<file path="src/rtl/mem_port_arbiter_if.sv">
// Requester and RAM-side signals of the memory port arbiter.
// The arbiter connects through the slave modport; the environment uses master.
interface mem_port_arbiter_if #(
    parameter int unsigned ADDR_W = 16,
    parameter int unsigned DATA_W = 32
);
    logic              if_req;
    logic [ADDR_W-1:0] if_addr;
    logic              if_gnt;
    logic              if_rvalid;
    logic              d_req;
    logic              d_we;
    logic [ADDR_W-1:0] d_addr;
    logic [DATA_W-1:0] d_wdata;
    logic              d_gnt;
    logic              d_done;
    logic [DATA_W-1:0] rdata;
    logic              ram_en;
    logic              ram_we;
    logic [ADDR_W-1:0] ram_addr;
    logic [DATA_W-1:0] ram_wdata;
    logic [DATA_W-1:0] ram_rdata;
    logic              busy;

    modport slave (
        input  if_req, if_addr, d_req, d_we, d_addr, d_wdata, ram_rdata,
        output if_gnt, if_rvalid, d_gnt, d_done, rdata,
               ram_en, ram_we, ram_addr, ram_wdata, busy
    );

    modport master (
        output if_req, if_addr, d_req, d_we, d_addr, d_wdata, ram_rdata,
        input  if_gnt, if_rvalid, d_gnt, d_done, rdata,
               ram_en, ram_we, ram_addr, ram_wdata, busy
    );
endinterface

</file>
<file path="src/rtl/mem_port_arbiter.sv">
// Round-robin arbiter sharing one fixed-latency single-port RAM between the
// instruction-fetch and data requesters; one access in flight at a time.
module mem_port_arbiter #(
    parameter int unsigned ADDR_W  = 16,
    parameter int unsigned DATA_W  = 32,
    parameter int unsigned RAM_LAT = 1
) (
    input logic               clk,
    input logic               reset,
    mem_port_arbiter_if.slave bus
);
    localparam int unsigned CNT_W = 4;

    typedef enum logic [1:0] {IDLE, ACCESS, WAIT, DONE} state_t;
    typedef enum logic {OWN_FETCH, OWN_DATA} owner_t;

    state_t           state;
    owner_t           owner;
    owner_t           last_owner;
    logic             we_q;
    logic [CNT_W-1:0] cnt;
    logic             pick_data_c;

    // Arbitration: a lone requester wins; on contention the side that did not go last wins.
    always_comb begin
        pick_data_c = 1'b0;
        if (bus.d_req && !bus.if_req) begin
            pick_data_c = 1'b1;
        end else if (bus.d_req && bus.if_req) begin
            pick_data_c = (last_owner == OWN_FETCH);
        end
    end

    always_ff @(posedge clk) begin
        if (reset) begin
            state         <= IDLE;
            owner         <= OWN_FETCH;
            last_owner    <= OWN_DATA;
            we_q          <= 1'b0;
            cnt           <= CNT_W'(0);
            bus.if_gnt    <= 1'b0;
            bus.if_rvalid <= 1'b0;
            bus.d_gnt     <= 1'b0;
            bus.d_done    <= 1'b0;
            bus.ram_en    <= 1'b0;
            bus.ram_we    <= 1'b0;
            bus.ram_addr  <= ADDR_W'(0);
            bus.ram_wdata <= DATA_W'(0);
            bus.rdata     <= DATA_W'(0);
            bus.busy      <= 1'b0;
        end else begin
            // Strobes and pulses last a single cycle unless re-asserted below.
            bus.if_gnt    <= 1'b0;
            bus.if_rvalid <= 1'b0;
            bus.d_gnt     <= 1'b0;
            bus.d_done    <= 1'b0;
            bus.ram_en    <= 1'b0;
            bus.ram_we    <= 1'b0;

            unique case (state)
                IDLE: begin
                    if (bus.if_req || bus.d_req) begin
                        state      <= ACCESS;
                        bus.busy   <= 1'b1;
                        bus.ram_en <= 1'b1;
                        cnt        <= CNT_W'(RAM_LAT);
                        if (pick_data_c) begin
                            owner         <= OWN_DATA;
                            last_owner    <= OWN_DATA;
                            we_q          <= bus.d_we;
                            bus.ram_we    <= bus.d_we;
                            bus.ram_addr  <= bus.d_addr;
                            bus.ram_wdata <= bus.d_wdata;
                            bus.d_gnt     <= 1'b1;
                        end else begin
                            owner        <= OWN_FETCH;
                            last_owner   <= OWN_FETCH;
                            we_q         <= 1'b0;
                            bus.ram_addr <= bus.if_addr;
                            bus.if_gnt   <= 1'b1;
                        end
                    end
                end

                ACCESS: begin
                    if (we_q) begin
                        state <= DONE;
                        if (owner == OWN_DATA) bus.d_done    <= 1'b1;
                        else                   bus.if_rvalid <= 1'b1;
                    end else begin
                        state <= WAIT;
                    end
                end

                // Reads spend RAM_LAT cycles here; the last one carries valid ram_rdata.
                WAIT: begin
                    cnt <= cnt - CNT_W'(1);
                    if (cnt == CNT_W'(1)) begin
                        state     <= DONE;
                        bus.rdata <= bus.ram_rdata;
                        if (owner == OWN_DATA) bus.d_done    <= 1'b1;
                        else                   bus.if_rvalid <= 1'b1;
                    end
                end

                DONE: begin
                    state    <= IDLE;
                    bus.busy <= 1'b0;
                end

                default: begin
                    state    <= IDLE;
                    bus.busy <= 1'b0;
                end
            endcase
        end
    end
endmodule

</file>
<file path="src/flat_wrapper.sv">
// flat-port wrapper written by rule: the top's interface ports become plain ports
module mem_port_arbiter_flat 
#(
    parameter int unsigned ADDR_W  = 16,
    parameter int unsigned DATA_W  = 32,
    parameter int unsigned RAM_LAT = 1
)
  (clk, reset, bus_if_req, bus_if_addr, bus_d_req, bus_d_we, bus_d_addr, bus_d_wdata, bus_ram_rdata, bus_if_gnt, bus_if_rvalid, bus_d_gnt, bus_d_done, bus_rdata, bus_ram_en, bus_ram_we, bus_ram_addr, bus_ram_wdata, bus_busy);
  mem_port_arbiter_if #(.ADDR_W(ADDR_W), .DATA_W(DATA_W)) bus_i ();
  input logic clk;
  input logic reset;
  input wire logic [$bits(bus_i.if_req)-1:0] bus_if_req;
  input wire logic [$bits(bus_i.if_addr)-1:0] bus_if_addr;
  input wire logic [$bits(bus_i.d_req)-1:0] bus_d_req;
  input wire logic [$bits(bus_i.d_we)-1:0] bus_d_we;
  input wire logic [$bits(bus_i.d_addr)-1:0] bus_d_addr;
  input wire logic [$bits(bus_i.d_wdata)-1:0] bus_d_wdata;
  input wire logic [$bits(bus_i.ram_rdata)-1:0] bus_ram_rdata;
  output wire logic [$bits(bus_i.if_gnt)-1:0] bus_if_gnt;
  output wire logic [$bits(bus_i.if_rvalid)-1:0] bus_if_rvalid;
  output wire logic [$bits(bus_i.d_gnt)-1:0] bus_d_gnt;
  output wire logic [$bits(bus_i.d_done)-1:0] bus_d_done;
  output wire logic [$bits(bus_i.rdata)-1:0] bus_rdata;
  output wire logic [$bits(bus_i.ram_en)-1:0] bus_ram_en;
  output wire logic [$bits(bus_i.ram_we)-1:0] bus_ram_we;
  output wire logic [$bits(bus_i.ram_addr)-1:0] bus_ram_addr;
  output wire logic [$bits(bus_i.ram_wdata)-1:0] bus_ram_wdata;
  output wire logic [$bits(bus_i.busy)-1:0] bus_busy;
  assign bus_i.if_req = bus_if_req;
  assign bus_i.if_addr = bus_if_addr;
  assign bus_i.d_req = bus_d_req;
  assign bus_i.d_we = bus_d_we;
  assign bus_i.d_addr = bus_d_addr;
  assign bus_i.d_wdata = bus_d_wdata;
  assign bus_i.ram_rdata = bus_ram_rdata;
  assign bus_if_gnt = bus_i.if_gnt;
  assign bus_if_rvalid = bus_i.if_rvalid;
  assign bus_d_gnt = bus_i.d_gnt;
  assign bus_d_done = bus_i.d_done;
  assign bus_rdata = bus_i.rdata;
  assign bus_ram_en = bus_i.ram_en;
  assign bus_ram_we = bus_i.ram_we;
  assign bus_ram_addr = bus_i.ram_addr;
  assign bus_ram_wdata = bus_i.ram_wdata;
  assign bus_busy = bus_i.busy;
  mem_port_arbiter #(.ADDR_W(ADDR_W), .DATA_W(DATA_W), .RAM_LAT(RAM_LAT)) u_core (.clk(clk), .reset(reset), .bus(bus_i));
endmodule
</file>
<file path="config.mk">
export PLATFORM = asap7
export DESIGN_NAME = mem_port_arbiter_flat
export DESIGN_NICKNAME = d
export VERILOG_FILES = /design/src/rtl/mem_port_arbiter_if.sv /design/src/rtl/mem_port_arbiter.sv /design/src/flat_wrapper.sv
export SDC_FILE = /design/constraint.sdc
export NUM_CORES = 1
export LEC_CHECK = 0
export BUFFER_PORTS_ARGS = -buffer_cell BUFx4_ASAP7_75t_R
export CAP_MARGIN = 30
export CORE_MARGIN = 3
export CORE_UTILIZATION = 55
export CORNER = WC
export CTS_CLUSTER_SIZE = 20
export DETAILED_ROUTE_END_ITERATION = 8
export GPL_ROUTABILITY_DRIVEN = 0
export GPL_TIMING_DRIVEN = 0
export PLACE_DENSITY = 0.93
export SLEW_MARGIN = 20
export SYNTH_ARGS = -nofsm -noshare
export SYNTH_HDL_FRONTEND = slang
export SYNTH_SLANG_ARGS = --single-unit
</file>
<file path="constraint.sdc">
# times in ps, capacitances in fF
create_clock -name clk -period 565 [get_ports clk]
set_clock_uncertainty 10 [all_clocks]
set_input_delay 28.25 -clock clk [delete_from_list [all_inputs] [get_ports clk]]
set_output_delay 28.25 -clock clk [all_outputs]
set_load 5 [all_outputs]
</file>
==> impl_summary.md, run 1 <==
Worst setup path
The critical path's top delay family is simple AND/OR/NAND/NOR gates. The element type at the critical path end is a flop. For this run, the slowest stage of the critical path takes 111 ps. In this run the worst path has a maximum fanout of 10. Together, buffers and inverters on the worst path number 3. The critical path goes through NAND2x1, OR5x1, BUFx6f, BUFx12f, NAND2x1, OA211x2, BUFx3. The cell occurring most often along the worst timing path is NAND2x1. Data arrives at the worst endpoint at 487 ps. The critical path class is reg -> reg. STA puts the critical path data required time at 634 ps. On the critical path, the stage with the largest delay is an instance of DFFHQNx1. STA classifies the critical path startpoint as a flop.

Logic synthesis
The number of nets handed over by synthesis was 631. The number of different library cells used by synthesis comes to 25. Ranked by total cell area, the synthesized netlist is headed by DFFHQNx1 (43%), OA211x2 (12%), BUFx2 (7.2%). In the synthesized netlist the async set-or-reset flop fraction comes to 0%. Yosys instantiated no cell more often than DFFHQNx1. Averaged over all synthesized cells, the footprint is 0.122 um2. In this run the cell area of the synthesized design comes to 64.4 um2. The register bit count reported by yosys is 96. Of all cell types, the one taking the most synthesized area is DFFHQNx1. The top flip-flop cell by instance count after synthesis is DFFHQNx1. For this run, the number of Yosys warnings is 1.

The sequential-to-total area share from yosys stat is 43.5%. The number of cells produced by synthesis is 530. Ranked by instance count, the synthesized netlist is headed by DFFHQNx1 (96), INVx1 (95), OA211x2 (66).

The area fraction of the dominant cell type after synthesis is 43.5%.

Die
From left edge to right edge, the die measures 16.8 um. The initialized floorplan defines 39 standard-cell rows. Once the floorplan was initialized, standard cells occupied 56.9% of the core. The total die area is 283 um2. 188 I/O pins were placed. The placeable core region is 113 um2.

The overall die height is 16.8 um.

Cells and area
Summing all flip-flop and latch instances after layout gives 28.0 um2. The repair_antennas step left the layout with diodes totalling 0. The fraction of layout cells with a size suffix above 1 is 66.1%. In the final layout, the multi-input gates occupy 23.9 um2. From synthesis to final layout, the design area changed by 43.9%. The filler cell count in the final layout is 483. After the last flow step, the layout net total stands at 898.

Power and ir drop
The power density relative to cell area is 5400 nW/um2. The leakage power summed over all cells is 1470 nW. VDD sags by at most 4050 uV.

Timing
Measured against its own limit, the worst slew margin works out to 70.0%. Setup repair after global routing left no endpoint under its margin. Setup violations remaining at the end of the flow were counted as 0. The upper clock frequency limit is 2390 MHz. Of the available clock period, the critical path in the final layout requires 73.9%.

The aggregate negative setup slack is 0 ps. For the pin with the worst max-slew slack, the measured transition is 96.1 ps. The final max-slew violation count is 0. The worst slack on hold paths is 4.34 ps. After layout, the minimum clock period comes to 418 ps. The final count of hold timing violations is 0.

Global routing
The first-pass GRT wire length is 2830 um. The total overflow reported by the global router is 0. The maximum number of pins on one net before global-route repair is 17.

The via count of the first global-routing pass is 5234. Global routing consumed, over all layers together, 8.00% of the routing resources.

Clock tree
The clock net in this run drives a total of 96 sinks. The maximum count of clock buffers along a single path is 2. The clock tree from TritonCTS is built.

The post-cts gate resize count is 0. The root buffer cell chosen for the clock tree is BUFx4. The clock buffer count from CTS is 9.

The clock slew at the register clock pins of the worst setup and hold paths is 46 ps. The clock latency on the worst-skew pair is 97 ps. The clock tree synthesis step divided the H-tree into 3 levels.

Run
Across the run, the number of max-cap violations was 0.

Hold path
The path type of the worst min-delay path is in -> reg.

Drt
The number of nets still failing antenna checks after routing is 0. Summing over every cut layer, the via total after detailed routing is 5372. The count of routing violations after the opening detailed-route iteration is 107. Dividing the detail-routed via count by the number of cells gives 6.10. The routed design uses 846 um of M3 wire. The detailed-routing wirelength on M2 is 604 um. The total length of routed M4 wires is 314 um. The total wire length after detailed routing is 1960 um. The detailed-router iteration count before antenna repair is 4. The DRC violation count after routing is 0.

After detailed routing, the average wire length per cell comes to 2.23 um.

Status
The flow ran to the end, and the final reports show no timing, DRC or antenna violations.

Place
Buffers placed on the I/O ports in this run total 186. The sum of net half-perimeters after detailed placement is 1510 um.
-- where the power goes --
part	leakage [nW]	switching, mW	internal, mW
registers	258	0.00844	0.192
clock network	33.7	0.0554	0.0427
logic	1180	0.0937	0.107
total	1470	0.158	0.342
-- routing by layer --
layer / up-vias / share of wire (%) / GRT usage, %
M1: 2153 / - / -
M2: 2726 / 31 / 13.2
M3: 357 / 43 / 14.1
M4: 136 / 16 / 7.27
M5: 0 / 10 / 5.41
M6: 0 / 0 / 0
M7: - / 0 / 0
-- area by class of cell --
cell class | count | share of cell area [%]
plain buffers | 99 | 9.00
clock buffers | 11 | 1.59
clock inverters | 5 | 0.472
inverters | 96 | 4.55
multi-input cells | 239 | 25.7
flip-flops and latches | 96 | 30.2
well taps | 78 | 2.45
repair buffers | 256 | 26.0
-- through the flow --
| stage | setup slack (ps) | utilization (%) | area [um2] | power [mW] | std cells |
|---|---|---|---|---|---|
| after floorplan | 176 | - | 64.4 | 0.338 | 530 |
| after global placement | 163 | 75.7 | 85.7 | 0.396 | 794 |
| after detailed placement | 158 | 75.7 | 85.7 | 0.398 | 794 |
| after CTS | 152 | 80.2 | 90.8 | 0.498 | 854 |
| after global routing | 136 | 81.9 | 92.7 | 0.515 | 880 |
| final | 147 | 81.9 | 92.7 | 0.501 | 880 |
-- timing repair --
action                     in CTS  in global routing
setup endpoints to repair       0                  0
hold endpoints to repair       28                 26
hold buffers                   44                 26
setup buffers                   0                  0
-- final timing paths --
path	start	endpoint	slack [ps]	cells past startpoint
hold / removal	bus_d_req	u_core.state[0]$_SDFFE_PP0P_	4	4
hold reg to reg	u_core.owner$_SDFFE_PP0P_	u_core.bus.if_rvalid$_SDFF_PP0_	81	1
setup reg to reg	u_core.cnt[2]$_SDFFE_PP0P_	u_core.bus.rdata[0]$_SDFFE_PP0P_	147	7
setup / recovery	u_core.cnt[2]$_SDFFE_PP0P_	u_core.bus.rdata[0]$_SDFFE_PP0P_	147	7
-- cells in the final DEF, fill, tap and decap left out, drive strengths merged --
cell type and count:
NAND2 37, OR5 1, OR3 3, AO211 1, AO21 21, BUF 366, AOI21 2, OAI21 1
AND2 20, DFFHQN 96, NOR2 4, OA211 66, OA21 38, AND3 7, AO221 1, OR2 32
INV 101, AND4 3, AO32 1, XOR2 1
-- sequential cells by signal (all words and copies together) (netlist names) --
| signal | cells |
|---|---|
| u_core.state | 2 |
| u_core.bus.rdata | 32 |
| u_core.owner | 1 |
| u_core.last_owner | 1 |
| u_core.bus.ram_en | 1 |
| u_core.we_q | 1 |
| u_core.bus.if_rvalid | 1 |
| u_core.bus.d_done | 1 |
| u_core.bus.ram_addr | 16 |
| u_core.bus.ram_we | 1 |
| u_core.bus.d_gnt | 1 |
| u_core.cnt | 4 |
| u_core.bus.busy | 1 |
| u_core.bus.if_gnt | 1 |
| u_core.bus.ram_wdata | 32 |
-- worst min-delay path: stages --
cell and delay (ps):
BUFx4 38, OA21x2 39, OAI21x1 18, AOI21x1 13
-- cells by family (layout without fill, tap and decap cells) --
| kind of cell | count (synthesis) | count (layout) | share of synthesized area, % |
|---|---|---|---|
| simple gates | 107 | 107 | 14.6 |
| flops | 96 | 96 | 43.5 |
| buf+inv | 195 | 467 | 19.5 |
| xor+xnor | 1 | 1 | 0.249 |
| compound gates | 131 | 131 | 22.1 |
Power figures use the tool's default switching activity.
==> inputs of run 2 (changes only) <==
Settings changed: CORE_UTILIZATION 55 to 46, PLACE_DENSITY 0.93 to 0.84.
Clock period 565 ps to 380 ps, I/O delays scaled along.
==> run 2 against run 1 <==
The flow now finishes with violations (setup timing). Hold slack gained 5.4 ps. Die area grew 12%. Non-clock buffer count grew 24. Total power grew 51%. Largest power group unchanged.
==> impl_summary.md, run 2 (same netlist as run 1, synthesis figures left out) <==
Place
The total placed cells including tap cells is 800. The number of port buffers is 186. The post-placement cell area is 85.8 um2. Once detailed placement completed, the half-perimeter wirelength came to 1520 um.

Clock tree
The clock tree from TritonCTS is built. The total clock sinks is 96. Buffers inserted during clock tree synthesis total 9.

The maximum count of clock buffers along a single path is 2. After clock tree synthesis, the clock-pin slew on the worst setup and hold paths is 44 ps. The number of H-tree branching levels is 3. The root buffer cell chosen for the clock tree is BUFx4.

The clock latency on the worst-skew pair is 96 ps.

Power and ir drop
The maximum resistive drop on vdd is 3540 uV. The total power after layout is 0.756 mW. The power density relative to cell area is 7810 nW/um2.

Summed over all cells, the static leakage comes to 1520 nW.

Timing
The upper clock frequency limit is 2590 MHz. The final max-slew violation count is 0. Setup repair after global routing could not meet its margin everywhere. Of the available clock period, the critical path in the final layout requires 102%.

The routed design could run at a clock period as short as 387 ps. For the pin with the worst max-slew slack, the measured transition is 91.6 ps. Once routing completed, OpenROAD measured the worst setup slack at -6.51 ps. In this run the tightest slew margin relative to its limit is 71.4%. The final count of hold timing violations came to 0.

The number of failing setup endpoints in the final timing report is 24.

Cells and area
After routing the design area is 96.8 um2. Fill cells in the final layout number 625. The number of standard cells in the layout, taps in and fillers out is 910. The total area of multi-input combinational cells is 25.0 um2.

In the final layout, the share of cells above drive strength 1 is 69.5%. Leaving out fill and tap cells, the most frequent cells in the layout are BUFx4 (195), BUFx2 (148), DFFHQNx1 (96). The area growth from synthesis to layout is 50.4%. Leaving out fill and tap cells, the most frequent cell in the layout is BUFx4. In the final layout, the registers with the most flip-flops are u_core.bus.ram_wdata (32), u_core.bus.rdata (32), u_core.bus.ram_addr (16). The final net count is 922. The total inserted antenna cells is 0.

The storage element area is 28.0 um2.

Worst setup path
The largest individual stage delay along the critical path comes from the cell DFFHQNx1. The critical path class is reg -> reg. For the worst setup path, the data required time is 445 ps.

The critical path data arrival time is 451 ps. The element type at the critical path end is a flop. The worst setup path is launched from a flop. Walking the worst path, the cells encountered are BUFx3, INVx3, OR5x1, BUFx6f, BUFx12f, NAND2x2, OA211x2.

In this run the worst path has a maximum fanout of 7. The maximum single-stage delay on the critical path is 88 ps.

Die
The starting utilization of the core area is 48.2%. In this run the core area contains 42 standard-cell rows. In this run the standard cell core region covers 133 um2. The horizontal die dimension is 17.8 um. The die covers 318 um2.

The overall die height is 17.8 um. In this run the count of I/O pins placed on the die edge is 188.

Global routing
Across every metal layer, demand over resource in global routing totals 7.42%. Entering global routing, the biggest net connects 16 pins. The first global-routing pass estimated 2990 um of wire. The via count of the first global-routing pass is 5398. The total overflow reported by the global router is 0.

Drt
The total wire length after detailed routing is 2080 um. The via total after detailed routing is 5550. After the first detailed-routing iteration, the DRC count stood at 120. The DRC violation count after routing is 0. The detailed-router iteration count before antenna repair is 4. Dividing the detail-routed via count by the number of cells gives 6.10. Once detail routing completed, the nets flagged for antenna violations numbered 0.

Dividing the detail-routed wire length by the instance count gives 2.28 um.

Status
The checks that failed: setup timing. The flow ran to the end, but the final reports show violations.

Run
Max-cap violations in this run came to 0.

Hold path
The worst hold path belongs to the class in -> reg.
[run 2: final cells by class]
class                      count  share of cell area [%]
buffer                        61                    6.07
clock buffer                  13                    1.72
clock inverter                 3                   0.256
inverter                      96                    4.37
multi-input combinational    239                    25.8
sequential                    96                    28.9
tap                           84                    2.53
timing repair buffer         318                    30.3
[run 2: report_power, final]
group | switching (mW) | internal [mW]
sequential | 0.0136 | 0.286
clock | 0.0780 | 0.0666
combinational | 0.142 | 0.169
[run 2: metal layers]
metal | GRT usage [%] | wire length (um)
M5 | 4.02 | 183
M7 | 0 | 0
M3 | 13.3 | 880
M4 | 5.98 | 341
M6 | 0 | 0
M2 | 13.5 | 669
[run 2: path summary, 6_finish.rpt]
check	startpoint	end	slack (ps)	cells past startpoint
worst max-delay path	u_core.state[0]$_SDFFE_PP0P_	u_core.bus.rdata[1]$_SDFFE_PP0P_	-7	7
worst min-delay path	bus_if_addr[13]	u_core.bus.ram_addr[13]$_SDFFE_PP0P_	10	4
worst max register to register	u_core.state[0]$_SDFFE_PP0P_	u_core.bus.rdata[1]$_SDFFE_PP0P_	-7	7
worst min register to register	u_core.owner$_SDFFE_PP0P_	u_core.bus.if_rvalid$_SDFF_PP0_	75	1
[run 2: timing repair]
item                                    in CTS  in global routing
endpoints found under the setup margin      70                 75
gates cloned                                 3                  3
pin swaps                                   25                 22
endpoints found under the hold margin       55                 26
gates resized for setup                     30                 40
hold buffers                                84                 26
setup buffers                                9                  8
[run 2: stage by stage]
step	hold slack, ps	setup WS (ps)	setup TNS [ps]	utilization [%]
finish	9.76	-6.51	-70.1	72.5
global route	3.43	-14.9	-376	72.5
CTS	0.189	-22.3	-797	70.9
detailed placement	47.6	-27.3	-734	64.3
global placement	46.8	-20.2	-577	64.3
floorplan	11.9	-4.76	-95.3	-
[run 2: worst max-delay path, delay by kind of cell, from the launching register on]
kind            cells  cell delay [ps]
flops               1               88
compound gates      1               41
buf+inv             4              130
simple gates        2               91
==> inputs of run 3 (changes only) <==
Settings changed: CORE_MARGIN 3 to 1.
==> run 3 against run 2 <==
Total power barely moved. The flow still finishes with violations (setup timing). Critical path type unchanged. Register-to-register slack worse by 5 ps. Setup slack worse by 4.6 ps. Routed wire length is 23% lower. Non-clock buffer count is 7 lower. Sequential share of layout area increased by 0.43 points. Combinational power shrank 2%.
==> impl_summary.md, run 3 (same netlist as run 1, synthesis figures left out) <==
Die
The count of standard-cell rows is 43. Measured along the y axis, the die boundary spans 13.8 um. The number of primary I/O pins is 188. The placeable core region is 137 um2. The total die area is 191 um2.

The starting utilization of the core area is 47.1%. In this run the horizontal extent of the chip is 13.8 um.

Hold path
The beginning of the worst hold path is bus_if_addr[11]. The path type of the worst min-delay path is in -> reg. The hold path depth is 4. For hold timing, the worst endpoint is u_core.bus.ram_addr[11]$_SDFFE_PP0P_.

Cells and area
The number of antenna diodes in the final layout is 0. Once layout is done, the placed cells without fillers occupy 95.4 um2. The number of standard cells in the layout, taps in and fillers out is 905. The largest registers in the layout are u_core.bus.ram_wdata (32), u_core.bus.rdata (32), u_core.bus.ram_addr (16).

The filler cell count in the final layout is 635. The area growth from synthesis to layout is 48.2%. The library cells used most frequently in the layout, excluding fill and tap cells, are BUFx4 (195), BUFx2 (138), DFFHQNx1 (96). Of the cells placed in the final design, the portion with a size suffix greater than 1 is 66.8%. Leaving out fill and tap cells, the most frequent cell in the layout is BUFx4.

The final layout contains 915 nets.

Worst setup path
In this run the register-to-register setup slack is -11 ps. In this design, the stage delay of the slowest critical-path cell is 87 ps. Counting stages on the worst path, the most repeated cell is BUFx6f. Of all nets on the critical path, the largest fanout is 10. In this run the critical register-to-register path is captured at u_core.bus.rdata[15]$_SDFFE_PP0P_. For the worst setup path, the data arrival time is 458 ps. The signal on the critical path passes through BUFx6f, INVx4, OR5x1, BUFx6f, BUFx12f, NAND2x1, OA211x2, BUFx3. The launch point of the worst reg-to-reg path is u_core.state[0]$_SDFFE_PP0P_. The depth of the worst register-to-register path is 8. The element type at the critical path end is a flop.

The critical path is of the reg -> reg type. STA classifies the critical path startpoint as a flop. At the worst endpoint, the required time is 447 ps. The largest individual stage delay along the critical path comes from the cell DFFHQNx1.

Clock tree
The root buffer cell chosen for the clock tree is BUFx4. CTS built an H-tree with a depth of 3. In this run, CTS created clock tree buffers numbering 9. The longest clock path from root to sink contains 2 buffers. The clock tree from TritonCTS is built. The clock slew at the register clock pins of the worst setup and hold paths is 45 ps. The later pin in the worst-skew pair is clocked with a latency of 96 ps. Counting every sink on the clock net gives 96.

Drt
After detailed routing, the average wire length per cell comes to 1.76 um. The total wire length after detailed routing is 1590 um. The DRC violation count after routing is 0. The count of nets left with antenna violations once routing finished came out at 0. The count of routing violations after the opening detailed-route iteration is 65. The detailed-router iteration count before antenna repair is 3. The detail-routed via count per cell is 5.91.

The detailed router placed 5350 vias in this run.

Status
The checks that failed: setup timing. The flow ran to the end, but the final reports show violations.

Place
Before CTS, the worst setup slack after placement is -24.4 ps. The post-placement cell area is 85.9 um2. The number of port buffers is 186. The total placed cells including tap cells is 802. The sum of net half-perimeters after detailed placement is 1160 um.

Power and ir drop
Dividing total power by cell area gives a power density of 7920 nW/um2. In this run the static leakage power is 1510 nW. VDD sags by at most 3960 uV.

Timing
The final count of hold timing violations is 0. The final max-slew violation count is 0. Setup violations remaining at the end of the flow were counted as 30. The smallest clock period supported by the final layout is computed as 391 ps. Headroom to the max-slew limit came out at 70.7%. The tightest hold path in the finished design has a slack of 7.92 ps. Summed over all failing endpoints, the final setup total negative slack is -159 ps.

The upper clock frequency limit is 2560 MHz. For the pin with the worst max-slew slack, the measured transition is 93.6 ps. The worst path uses 103% of the clock period.

Setup repair after global routing could not meet its margin everywhere. Across all setup checks in the final design, the least slack found is -11.1 ps.

Run
Across the run, the number of max-cap violations was 0.

Global routing
The total overflow left after global routing is 0. The aggregate global-route resource usage is 10.2%. The first-pass GRT wire length is 2540 um.

The maximum number of pins on one net before global-route repair is 17. The via count of the first global-routing pass was 5362.
[run 3: changes by cell type in the layout (fill, tap and decap cells not counted), moves of 3 or more]
cell,before,now
BUFx2,148,138
BUFx6f,11,15
NAND2x1,17,37
NAND2x2,20,0
BUFx12f,5,2
[run 3: layer usage]
metal | vias to the layer above | global-route usage (%) | routed length [um]
M7 | - | 0 | 0
M5 | 0 | 4.02 | 80
M6 | 0 | 0 | 0
M1 | 2187 | - | -
M4 | 92 | 4.51 | 186
M3 | 355 | 19.9 | 744
M2 | 2716 | 21.4 | 579
[run 3: cell type report]
cell class / instances / area (um2) / share of cell area [%]
Inverter: 96 / 4.24 / 4.45
Clock inverter: 4 / 0.569 / 0.596
Clock buffer: 12 / 1.68 / 1.76
Timing Repair Buffer: 278 / 25.9 / 27.1
Multi-Input combinational cell: 239 / 23.9 / 25.1
Tap cell: 86 / 2.51 / 2.63
Buffer: 94 / 8.66 / 9.08
Sequential cell: 96 / 28.0 / 29.3
[run 3: through the flow]
stage / power [mW] / util, %
3_3_place_gp: 0.585 / 62.8
5_1_grt: 0.779 / 69.8
2_1_floorplan: 0.502 / -
6_report: 0.756 / 69.8
4_1_cts: 0.752 / 69.3
3_5_place_dp: 0.588 / 62.8
[run 3: how the worst max path moves through the flow]
stage | start | slack (ps) | end | cells after the start
floorplan | u_core.cnt[2]$_SDFFE_PP0P_ | -5 | u_core.bus.rdata[0]$_SDFFE_PP0P_ | 7
global placement | u_core.cnt[2]$_SDFFE_PP0P_ | -20 | u_core.bus.rdata[30]$_SDFFE_PP0P_ | 7
detailed placement | u_core.cnt[2]$_SDFFE_PP0P_ | -24 | u_core.bus.rdata[13]$_SDFFE_PP0P_ | 7
CTS | u_core.state[0]$_SDFFE_PP0P_ | -9 | u_core.bus.rdata[13]$_SDFFE_PP0P_ | 8
global route | u_core.state[1]$_SDFFE_PP0P_ | -16 | u_core.bus.rdata[15]$_SDFFE_PP0P_ | 7
finish | u_core.state[0]$_SDFFE_PP0P_ | -11 | u_core.bus.rdata[15]$_SDFFE_PP0P_ | 8
[run 3: report_power, final]
part,internal (mW),switching (mW)
Combinational,0.165,0.138
Clock,0.0712,0.0818
Sequential,0.286,0.0121
[run 3: what timing repair did]
item	4_1_cts	5_1_grt
pin swaps	7	3
resized for setup	11	19
endpoints found under the hold margin	55	1
endpoints found under the setup margin	70	76
hold buffers	78	1
setup buffers	12	2
[run 3: worst max-delay path: cells and delay by family (launching register included)]
family / cells / cell delay (ps)
AND/OR/NAND/NOR: 2 / 85
flip-flops: 1 / 87
AO/OA/AOI/OAI: 1 / 42
buffers and inverters: 5 / 143
